File: src/rtl/out_data_misr.sv
// out_data_misr: multiple-input signature register that compacts a stream of
// response beats into a SIG_W-bit signature and compares it with a golden
// value. A run is started with a pulse on start and ends after num_vecs beats.
module out_data_misr #(
    parameter int               DATA_W = 96,
    parameter int               SIG_W  = 32,
    parameter int               CNT_W  = 16,
    parameter logic [SIG_W-1:0] SEED   = 32'hFFFF_FFFF,
    parameter logic [SIG_W-1:0] POLY   = 32'h0040_0007
) (
    input  logic              clk,
    input  logic              rst,
    input  logic              start,
    input  logic [CNT_W-1:0]  num_vecs,
    input  logic              resp_valid,
    output logic              resp_ready,
    input  logic [DATA_W-1:0] resp_data,
    input  logic [SIG_W-1:0]  exp_sig,
    output logic [SIG_W-1:0]  sig,
    output logic [CNT_W-1:0]  vec_cnt,
    output logic              done,
    output logic              pass
);

    // The response is zero-extended to a whole number of signature-wide
    // slices so that any DATA_W folds cleanly.
    localparam int NSLICE = (DATA_W + SIG_W - 1) / SIG_W;
    localparam int PAD_W  = NSLICE * SIG_W;

    typedef enum logic [1:0] {
        IDLE = 2'd0,
        RUN  = 2'd1,
        DONE = 2'd2
    } state_t;

    // XOR every SIG_W slice of the (zero-extended) response together.
    function automatic logic [SIG_W-1:0] fold_beat(input logic [DATA_W-1:0] data);
        logic [PAD_W-1:0] padded;
        logic [SIG_W-1:0] acc;
        padded             = '0;
        padded[DATA_W-1:0] = data;
        acc                = '0;
        for (int k = 0; k < NSLICE; k++) begin
            acc = acc ^ padded[k*SIG_W +: SIG_W];
        end
        return acc;
    endfunction

    // One Galois-style shift of the signature with the folded beat mixed in.
    function automatic logic [SIG_W-1:0] misr_step(input logic [SIG_W-1:0] cur,
                                                   input logic [SIG_W-1:0] fold);
        logic [SIG_W-1:0] feedback;
        feedback = cur[SIG_W-1] ? POLY : '0;
        return {cur[SIG_W-2:0], 1'b0} ^ feedback ^ fold;
    endfunction

    state_t           r_state;
    state_t           w_next_state;
    logic [SIG_W-1:0] r_sig;
    logic [CNT_W-1:0] r_cnt;
    logic [CNT_W-1:0] r_target;

    logic             w_ready;
    logic             w_done;
    logic             w_accept;
    logic             w_start_ok;
    logic [CNT_W-1:0] w_cnt_inc;
    logic [SIG_W-1:0] w_fold;
    logic [SIG_W-1:0] w_sig_next;

    // start is only honoured outside RUN; an in-flight run cannot be restarted.
    assign w_start_ok = start & (r_state != RUN);
    // A beat is taken whenever the source offers one while the block is ready.
    assign w_accept   = resp_valid & w_ready;
    // Counter wraps naturally at 2^CNT_W.
    assign w_cnt_inc  = r_cnt + CNT_W'(1);
    assign w_fold     = fold_beat(resp_data);
    assign w_sig_next = misr_step(r_sig, w_fold);

    // State register; reset forces IDLE immediately, independent of clk.
    always_ff @(posedge clk or posedge rst) begin
        if (rst) begin
            r_state <= IDLE;
        end else begin
            r_state <= w_next_state;
        end
    end

    // Next-state and state-decoded outputs; ready depends only on state.
    always_comb begin
        w_next_state = r_state;
        w_ready      = 1'b0;
        w_done       = 1'b0;
        case (r_state)
            IDLE: begin
                if (start) begin
                    w_next_state = (num_vecs != '0) ? RUN : DONE;
                end
            end
            RUN: begin
                w_ready = 1'b1;
                // The beat that brings the count up to target ends the run.
                if (resp_valid && (w_cnt_inc == r_target)) begin
                    w_next_state = DONE;
                end
            end
            DONE: begin
                w_done = 1'b1;
                if (start) begin
                    w_next_state = (num_vecs != '0) ? RUN : DONE;
                end
            end
            default: begin
                w_next_state = IDLE;
            end
        endcase
    end

    // Signature, beat counter and target; start takes priority and never
    // coincides with an accepted beat because ready is low outside RUN.
    always_ff @(posedge clk or posedge rst) begin
        if (rst) begin
            r_sig    <= SEED;
            r_cnt    <= '0;
            r_target <= '0;
        end else if (w_start_ok) begin
            r_sig    <= SEED;
            r_cnt    <= '0;
            r_target <= num_vecs;
        end else if (w_accept) begin
            r_sig    <= w_sig_next;
            r_cnt    <= w_cnt_inc;
        end
    end

    assign resp_ready = w_ready;
    assign done       = w_done;
    assign sig        = r_sig;
    assign vec_cnt    = r_cnt;
    // Combinational so a change of the golden value in DONE shows at once.
    assign pass       = w_done & (r_sig == exp_sig);

endmodule
File: config.mk
export PLATFORM = asap7
export DESIGN_NAME = out_data_misr
export DESIGN_NICKNAME = d
export VERILOG_FILES = /design/src/rtl/out_data_misr.sv
export SDC_FILE = /design/constraint.sdc
export NUM_CORES = 1
export LEC_CHECK = 0
export BUFFER_PORTS_ARGS = -buffer_cell BUFx2_ASAP7_75t_R
export CAP_MARGIN = 20
export CELL_PAD_IN_SITES_DETAIL_PLACEMENT = 1
export CELL_PAD_IN_SITES_GLOBAL_PLACEMENT = 1
export CORE_ASPECT_RATIO = 2
export CORE_MARGIN = 1
export CORE_UTILIZATION = 44
export CORNER = TC
export CTS_CLUSTER_DIAMETER = 15
export DETAILED_ROUTE_END_ITERATION = 12
export PLACE_DENSITY_LB_ADDON = 0.12
export SYNTH_ARGS = -nofsm -noshare
export SYNTH_HDL_FRONTEND = slang
export SYNTH_SLANG_ARGS = --single-unit
File: constraint.sdc
# times in ps, capacitances in fF
create_clock -name clk -period 950 [get_ports clk]
set_clock_uncertainty 15 [all_clocks]
set_input_delay 95 -clock clk [delete_from_list [all_inputs] [get_ports clk]]
set_output_delay 95 -clock clk [all_outputs]
set_load 2 [all_outputs]
==> results of run 1 <==
==> worst max-delay path: stages (launching register included) <==
cell and delay, ps:
DFFASRHQNx1 91, XNOR2x2 48, AO221x1 31, OR4x1 40, NOR2x1 12, AND5x1 36
BUFx2 23
==> kinds of logic after synthesis <==
group	share of synthesized area [%]
other cells	0.06077
simple gates	10.65
compound gates	17.44
buf+inv	6.340
xor+xnor	30.75
flops	34.76
==> power by group <==
part	internal, uW	switching, uW
Combinational	164	122
Sequential	122	45.2
Clock	36.7	28.8
==> cell type report <==
type / count / area, um^2
fillers: 1219 / 66.94
well taps: 132 / 3.849
tie cells: 66 / 2.887
clock buffers: 16 / 1.925
repair buffers: 201 / 14.70
multi-input cells: 324 / 42.35
inverters: 69 / 3.033
flip-flops and latches: 66 / 25.02
==> placed cells by master, fill, tap and decap left out, types with 3 or more instances in the layout <==
| cell | instances |
|---|---|
| AND2x2 | 5 |
| XNOR2x2 | 91 |
| OA21x2 | 21 |
| OR3x1 | 11 |
| BUFx10 | 3 |
| OR4x1 | 16 |
| AO32x1 | 11 |
| OAI21x1 | 4 |
| DFFASRHQNx1 | 66 |
| BUFx3 | 3 |
| AO21x1 | 21 |
| BUFx4 | 9 |
| XOR2x2 | 47 |
| NAND2x1 | 21 |
| AND4x1 | 4 |
| AND3x1 | 8 |
| INVx1 | 68 |
| OA211x2 | 5 |
| NOR2x1 | 5 |
| AO221x1 | 5 |
| AOI22x1 | 32 |
| BUFx2 | 201 |
| TIEHIx1 | 66 |
| OR2x2 | 4 |
| OR5x1 | 3 |
==> per-stage QoR <==
step           instance area, um^2  setup slack [ps]
2_1_floorplan                74.82             533.8
3_3_place_gp                 91.84             511.4
3_5_place_dp                 91.84             503.9
4_1_cts                      93.76             490.3
5_1_grt                      93.76             481.7
6_report                     93.76             494.2
==> worst max-delay path by stage <==
stage | end | slack, ps | cells after the start
global route | pass | 482 | 6
detailed placement | r_state[0] | 504 | 7
floorplan | sig[0] | 534 | 1
CTS | pass | 490 | 6
finish | pass | 494 | 6
global placement | r_state[1] | 511 | 7
==> flip-flops by register name, indices dropped and copies added, names as in the netlist <==
signal	cells
sig	32
r_target	16
vec_cnt	16
r_state	2
==> layer usage <==
| metal | track usage [%] | wire (um) | vias to the layer above |
|---|---|---|---|
| M1 | - | - | 2058 |
| M2 | 16.74 | 531 | 2906 |
| M3 | 25.51 | 1104 | 357 |
| M4 | 5.442 | 199 | 123 |
| M5 | 5.791 | 155 | 0 |
| M6 | 0 | 0 | 0 |
| M7 | 0 | 0 | - |
==> summary.txt, run 1 <==
Non-Filler Instances = 874
total grt overflow = 0
row count = 66
DP HPWL = 1664 um
final period utilization = 47.98%
Yosys cell types = 31
synthesized instance count = 480
Max-Cap Viols = 0
FF+latch count, synth = 66
CTS buffer count = 9
status = finished clean
nets@finish = 885
# resized after CTS = 0
Hold EP = r_target[8]
vias per inst = 6.229
Post-synth ARST share = 100.0%
floorplan core area = 160.7 um^2
vias in the first global route = 5883
H-tree depth = 3
First-pass DRT Iterations = 4
Clock Path Buffers = 2
count leader, synth = XNOR2x2
Mean Syn Cell Area = 0.1500 um^2
top-area cell type share of the netlist area = 34.76%
antenna cells = 0
Area Growth Syn to Fin = 30.26%
power per cell area = 5529 mW/mm^2
Main synth FF type = DFFASRHQNx1
Power, Total = 518.4 uW
Reg2Reg Capture Point = r_state[0]
Hold Path Class = primary input to flop
final-report hold violation count = 0
hold wc startpoint = num_vecs[8]
launching point of the worst reg2reg path = vec_cnt[0]
crit path launch type = flop
die height = 20.09 um
hold_buf cts = 0
FMAX = 2.194 GHz
crit path max fanout = 6
FF-to-FF path depth = 7
Post-Place Cells = 858
Tightest Pin Transition = 282.4 ps
Initial DRC Count = 123
layout cell share with drive strength beyond 1 = 52.83%
Starting Density = 44.79%
fraction of the yosys area taken by sequential cells = 34.76%
CTS tree = built
Routability Congestion = 0.5775
Hold WS = 39.19 ps
Post-Synthesis Cell Area = 71.98 um^2
clock latency on the worst-skew pair = 63 ps
reg-to-reg slack, setup = 497 ps
Synth area leader = DFFASRHQNx1
All-Layer GR Usage = 11.05%
per-cell routed wire length = 2.277 um
worst vdd ir = 1.328 mV
Clk Tree Root Cell = BUFx4
RSZ-0062 raised after global routing = no
first-pass GRT wire length = 3030 um
CP Data Arrival Time = 346 ps
total vias in the final route = 5444
minimum clock period = 455.8 ps
Sum Neg Setup Slack = 0 ps
Util after Layout = 58.35%
Final Max Slew Viols = 0
PortBufs = 198
Crit Path Class = flop to output port
die area = 221.9 um^2
Warnings, synthesis = 1
pin count of the biggest net entering global routing = 52
Worst setup startpoint = sig[31]
Reg clk slew, reported paths = 23 ps
leak pwr = 0.06553 uW
Sink Count = 66
Worst slew margin = 11.76%
Setup Fix Bufs, Post-CTS = 0
Setup crit end kind = output port
chip width = 11.04 um
list of most frequent post-synthesis cells = 91 x XNOR2x2, 69 x INVx1, 66 x DFFASRHQNx1, 47 x XOR2x2, 32 x AOI22x1
WL final = 1990 um
Area contributors post-synth = DFFASRHQNx1 35%, XNOR2x2 20%, XOR2x2 10%
Routed Antenna Nets = 0
Ports = 199
number of remaining DRC errors = 0
Final Setup Violations = 0
CP required = 840 ps
hold path depth = 2
Power figures use the tool's default switching activity.
==> run 2, diff against run 1 <==
--- a/config.mk
+++ b/config.mk
@@ -11,7 +11,7 @@
 export CELL_PAD_IN_SITES_GLOBAL_PLACEMENT = 1
 export CORE_ASPECT_RATIO = 2
 export CORE_MARGIN = 1
-export CORE_UTILIZATION = 44
+export CORE_UTILIZATION = 41
 export CORNER = TC
 export CTS_CLUSTER_DIAMETER = 15
 export DETAILED_ROUTE_END_ITERATION = 12
==> constraint.sdc (replaced) <==
# times in ps, capacitances in fF
create_clock -name clk -period 420 [get_ports clk]
set_clock_uncertainty 15 [all_clocks]
set_input_delay 42 -clock clk [delete_from_list [all_inputs] [get_ports clk]]
set_output_delay 42 -clock clk [all_outputs]
set_load 2 [all_outputs]
==> run 2 against run 1 <==
Largest cell class unchanged. Global-route usage down 0.16 points. Critical endpoint unchanged. Non-clock buffer count rose by 39. Cell count rose by 5.0%. Sequential power up 120%. Clock-buffer cell count decreased by 3. Via count up 2.9%. Sequential share of layout area down 0.84 points. Hold slack got worse by 36 ps. First-iteration DRC count grew 20%. Setup slack worse by 480 ps.
==> summary.txt, run 2 (same netlist as run 1, synthesis figures left out) <==
Sink Count = 66 (unchanged)
First-pass DRT Iterations = 3 (-1)
leak pwr = 0.06940 uW (+5.9%)
die area = 235.8 um^2 (+6.3%)
final worst slack = 14.29 ps (-479.9 ps)
FF-to-FF path depth = 8 (+1)
floorplan core area = 174.0 um^2 (+8.3%)
Routability Congestion = 0.5550 (-3.9%)
All-Layer GR Usage = 10.88% (-0.16 points)
antenna cells = 0 (unchanged)
total grt overflow = 0 (unchanged)
FMAX = 2.465 GHz
power per cell area = 12100 mW/mm^2 (+120%)
DP HPWL = 1753 um (+5.4%)
filler cell count = 1288 (+5.7%)
layout cell share with drive strength beyond 1 = 55.13% (+2.3 points)
H-tree depth = 3 (unchanged)
Ports = 199 (unchanged)
final period utilization = 96.60%
Post-Place Cells = 882 (+2.8%)
WL final = 2050 um (+3.0%)
CTS tree = built
Setup crit end kind = output port
crit path max fanout = 4 (-2)
Starting Density = 41.36% (-3.4 points)
Worst slew margin = 46.91% (+35 points)
first-pass GRT wire length = 3115 um (+2.8%)
Final Max Slew Viols = 0 (unchanged)
Non-Filler Instances = 918 (+5.0%)
PortBufs = 198 (unchanged)
Clock Path Buffers = 2 (unchanged)
Tightest Pin Transition = 169.9 ps (-112.5 ps)
placed cell area = 93.71 um^2 (+2.0%)
pre-CTS setup slack = 37.79 ps (-466.1 ps)
Crit Path Class = flop to output port
number of remaining DRC errors = 0 (unchanged)
Area Growth Syn to Fin = 34.48%
CTS buffer count = 9 (unchanged)
clock latency on the worst-skew pair = 63 ps (about the same)
worst vdd ir = 2.971 mV (+120%)
pin count of the biggest net entering global routing = 32 (-38%)
max reg flops = 32 (unchanged)
Hold Path Class = primary input to flop
commonest non-fill, non-tap cell in the layout = BUFx2
crit path launch type = flop
Sum Neg Setup Slack = 0 ps (unchanged)
hold path depth = 3 (+1)
CP required = 363 ps (-477 ps)
final-report hold violation count = 0 (unchanged)
status = finished clean
Reg clk slew, reported paths = 22 ps (about the same)
RSZ-0062 raised after global routing = no
chip width = 11.37 um (+2.9%)
die height = 20.74 um (+3.2%)
Power, Total = 1171 uW (+130%)
Clk Tree Root Cell = BUFx4
minimum clock period = 405.7 ps
Initial DRC Count = 148 (+20%)
most frequent cells in the layout = 221 x BUFx2, 91 x XNOR2x2, 68 x INVx1, 66 x DFFASRHQNx1, 66 x TIEHIx1
CP Data Arrival Time = 349 ps (+3 ps)
Max-Cap Viols = 0 (unchanged)
nets@finish = 924 (+4.4%)
vias in the first global route = 6079 (+3.3%)
total vias in the final route = 5604 (+2.9%)
vias per inst = 6.105 (-2.0%)
row count = 69 (+4.5%)
Routed Antenna Nets = 0 (unchanged)
final instance area = 96.80 um^2 (+3.2%)
per-cell routed wire length = 2.233 um (-1.9%)
Final Setup Violations = 0 (unchanged)
run 2: report_power, final:
part / switching [uW] / internal, uW / total, uW
Clock: 67.3 / 60.8 / 128
Combinational: 290 / 385 / 675
Sequential: 93.4 / 275 / 368
Total: 450 / 721 / 1170
run 2: critical path: stages, from the launching register on:
cell and delay [ps]:
DFFASRHQNx1 81, XNOR2x2 45, OR4x1 39, OR4x1 45, NOR2x1 13, AND5x1 36
BUFx2 23
run 2: cell type report:
type	instances	area [um^2]	share of cell area [%]
tie	66	2.887	2.982
clock buffer	13	1.414	1.461
inverter	69	3.033	3.133
tap	138	4.024	4.157
timing repair buffer	240	17.92	18.51
clock inverter	2	0.1458	0.1506
sequential	66	25.02	25.85
multi-input combinational	324	42.35	43.76
run 2: metrics by stage:
step	util, %	hold slack (ps)
6_report	55.62	3.540
5_1_grt	55.62	0.1004
4_1_cts	55.49	0.2362
3_5_place_dp	53.84	49.27
3_3_place_gp	53.84	48.72
2_1_floorplan	-	37.09
run 2: repair_timing:
item / 4_1_cts / 5_1_grt
endpoints found under the hold margin: 34 / 3
setup buffers: 0 / 0
resized for setup: 0 / 0
hold buffers: 18 / 3
endpoints found under the setup margin: 0 / 0
run 2: final timing paths:
path,start,to,slack (ps)
worst max-delay path,sig[23],pass,14
worst min-delay path,num_vecs[6],r_target[6],4
worst max register to register,vec_cnt[3],r_state[0],34
worst min register to register,sig[1],sig[1],49
max in group asynchronous,rst,sig[2],247
min in group asynchronous,rst,r_target[3],11
run 2: layer usage:
metal / vias to the layer above / routed length, um / global-route usage, %
M1: 2135 / - / -
M2: 2987 / 535 / 16.39
M3: 355 / 1137 / 24.91
M4: 127 / 225 / 5.817
M5: 0 / 153 / 5.445
M6: 0 / 0 / 0
M7: - / 0 / 0
==> run 3, diff against run 2 <==
--- a/config.mk
+++ b/config.mk
@@ -15,6 +15,7 @@
 export CORNER = TC
 export CTS_CLUSTER_DIAMETER = 15
 export DETAILED_ROUTE_END_ITERATION = 12
+export MAX_ROUTING_LAYER = M5
 export PLACE_DENSITY_LB_ADDON = 0.12
 export SYNTH_ARGS = -nofsm -noshare
 export SYNTH_HDL_FRONTEND = slang
==> run 3 against run 2 <==
Maximum frequency increased by 0.36%. Via count grew 1.6%. Die area stayed put. Hold slack is essentially flat. Critical path type unchanged. Global-route usage grew 3.2 points. Clock power hardly changed. First-iteration DRC count fell by 11%. Sequential share of layout area barely moved. Register-to-register slack about the same.
==> summary.txt, run 3 (same netlist as run 1, synthesis figures left out) <==
status = finished clean
antenna cells = 0 (unchanged)
clock latency on the worst-skew pair = 63 ps (about the same)
Sum Neg Setup Slack = 0 ps (unchanged)
most frequent cells in the layout = 223 x BUFx2, 91 x XNOR2x2, 68 x INVx1, 66 x DFFASRHQNx1, 66 x TIEHIx1
slowest CP cell = DFFASRHQNx1
filler cell count = 1308 (+1.6%)
Ports = 199 (unchanged)
All-Layer GR Usage = 14.13% (+3.2 points)
max reg flops = 32 (unchanged)
Util after Layout = 55.71% (+0.092 points)
# resized after CTS = 0 (unchanged)
Clock Path Buffers = 2 (unchanged)
FMAX = 2.474 GHz (+0.36%)
Area Growth Syn to Fin = 34.70%
Worst slew margin = 48.15% (+1.2 points)
CTS buffer count = 9 (unchanged)
crit path launch type = flop
power per cell area = 12050 mW/mm^2 (-0.40%)
Setup Fix Bufs, Post-CTS = 0 (unchanged)
M3 GRT Util = 25.10% (+0.19 points)
Starting Density = 41.36% (unchanged)
cell mode on critical path = OR4x1
commonest non-fill, non-tap cell in the layout = BUFx2
global-route M2 utilization = 17.24% (+0.86 points)
chip width = 11.37 um (unchanged)
layout cell share with drive strength beyond 1 = 55.24% (+0.11 points)
Reg clk slew, reported paths = 23 ps (about the same)
part of the power in registers = 31.5% (about the same)
CTS tree = built
Final Setup Violations = 0 (unchanged)
Buf/Inv on CP = 1 (unchanged)
global routing's busiest layer = M3
vias in the first global route = 6044 (-0.58%)
Routed Antenna Nets = 0 (unchanged)
row count = 69 (unchanged)
Internal Power = 719.2 uW (-0.24%)
vias per inst = 6.187 (+1.3%)
Final Max Slew Viols = 0 (unchanged)
WL final = 2052 um (about the same)
RSZ-0062 raised after global routing = no
First-pass DRT Iterations = 3 (unchanged)
minimum clock period = 404.3 ps (-1.443 ps)
pin count of the biggest net entering global routing = 32 (unchanged)
crit-path max cell delay = 81 ps (about the same)
worst vdd ir = 3.128 mV (+5.3%)
power share of the combinational group = 57.8% (+0.2 points)
multi-input logic area = 42.35 um^2 (unchanged)
die height = 20.74 um (unchanged)
hold_buf cts = 18 (unchanged)
Routability Congestion = 0.5985 (+7.8%)
CP required = 363 ps (about the same)
Tightest Pin Transition = 165.9 ps (-3.949 ps)
first-pass GRT wire length = 3104 um (-0.35%)
nets@finish = 927 (+0.32%)
Clock power frac = 10.7% (-0.2 points)
die area = 235.8 um^2 (unchanged)
Setup crit end kind = output port
final period utilization = 96.25% (-0.34 points)
total grt overflow = 0 (unchanged)
Clk Tree Root Cell = BUFx4
Sink Count = 66 (unchanged)
per-cell routed wire length = 2.230 um (-0.12%)
Hold Path Class = primary input to flop
leak pwr = 0.06957 uW (+0.23%)
M4 GRT Util = 4.749% (-1.1 points)
Max-Cap Viols = 0 (unchanged)
final-report hold violation count = 0 (unchanged)
Switching Fraction = 38.44% (about the same)
DP HPWL = 1746 um (-0.44%)
total vias in the final route = 5692 (+1.6%)
CP delay by family, top = simple AND/OR/NAND/NOR gates
H-tree depth = 3 (unchanged)
Initial DRC Count = 131 (-11%)
CP Data Arrival Time = 347 ps (about the same)
floorplan core area = 174.0 um^2 (unchanged)
crit path max fanout = 4 (unchanged)
switching power total = 449.2 uW (-0.23%)
number of remaining DRC errors = 0 (unchanged)
PortBufs = 198 (unchanged)
Reg area = 25.02 um^2 (unchanged)
cell chain of the critical path = XNOR2x2 -> OR4x1 -> OR4x1 -> NOR2x1 -> AND5x1 -> BUFx2
Crit Path Class = flop to output port
==> run 3: cell types whose count changed in the layout (fill, tap and decap cells not counted), sizes merged <==
cell  change
BUF       +2
==> run 3: final timing paths <==
check / slack (ps) / cells after the start / endpoint / start
max: 16 / 6 / pass / sig[23]
min: 4 / 3 / r_target[14] / num_vecs[14]
max reg2reg: 32 / 8 / r_state[0] / vec_cnt[3]
min reg2reg: 51 / 1 / sig[1] / sig[1]
max in group asynchronous: 247 / 4 / sig[31] / rst
min in group asynchronous: 11 / 3 / r_target[2] / rst
==> run 3: tightest hold or removal path, delay by kind of cell <==
family                 cells  cell delay (ps)
AOI/OAI and AO/OA          1               23
buffers and inverters      2               34
==> run 3: power by group through the flow <==
| stage | sequential [uW] | combinational, uW | clock [uW] |
|---|---|---|---|
| finish | 369 | 675 | 125 |
| global route | 375 | 705 | 132 |
| CTS | 370 | 679 | 126 |
| detailed placement | 375 | 674 | 0 |
| global placement | 374 | 666 | 0 |
| floorplan | 359 | 531 | 0 |
==> run 3: layer usage <==
layer	share of wire [%]	wire, um
M7	0	0
M6	0	0
M5	7.3	149
M4	9.4	193
M3	56	1146
M2	27	562
==> run 3: area by class of cell <==
class,instances,area share [%]
tap,138,4.150
clock buffer,12,1.383
tie,66,2.977
sequential,66,25.80
multi-input combinational,324,43.68
inverter,69,3.128
clock inverter,2,0.1654
timing repair buffer,243,18.71
==> run 3: per-stage QoR <==
| step | std cells | hold WS (ps) | cell area [um^2] | total power (uW) | setup slack (ps) |
|---|---|---|---|---|---|
| 3_3_place_gp | 882 | 48.72 | 93.71 | 1040 | 41.33 |
| 5_1_grt | 920 | -0.09059 | 96.96 | 1212 | 5.172 |
| 6_report | 920 | 3.590 | 96.96 | 1168 | 15.73 |
| 2_1_floorplan | 545 | 37.09 | 74.82 | 890.1 | 23.01 |
| 3_5_place_dp | 882 | 49.59 | 93.71 | 1049 | 38.09 |
| 4_1_cts | 914 | 0.5030 | 96.52 | 1176 | 11.39 |
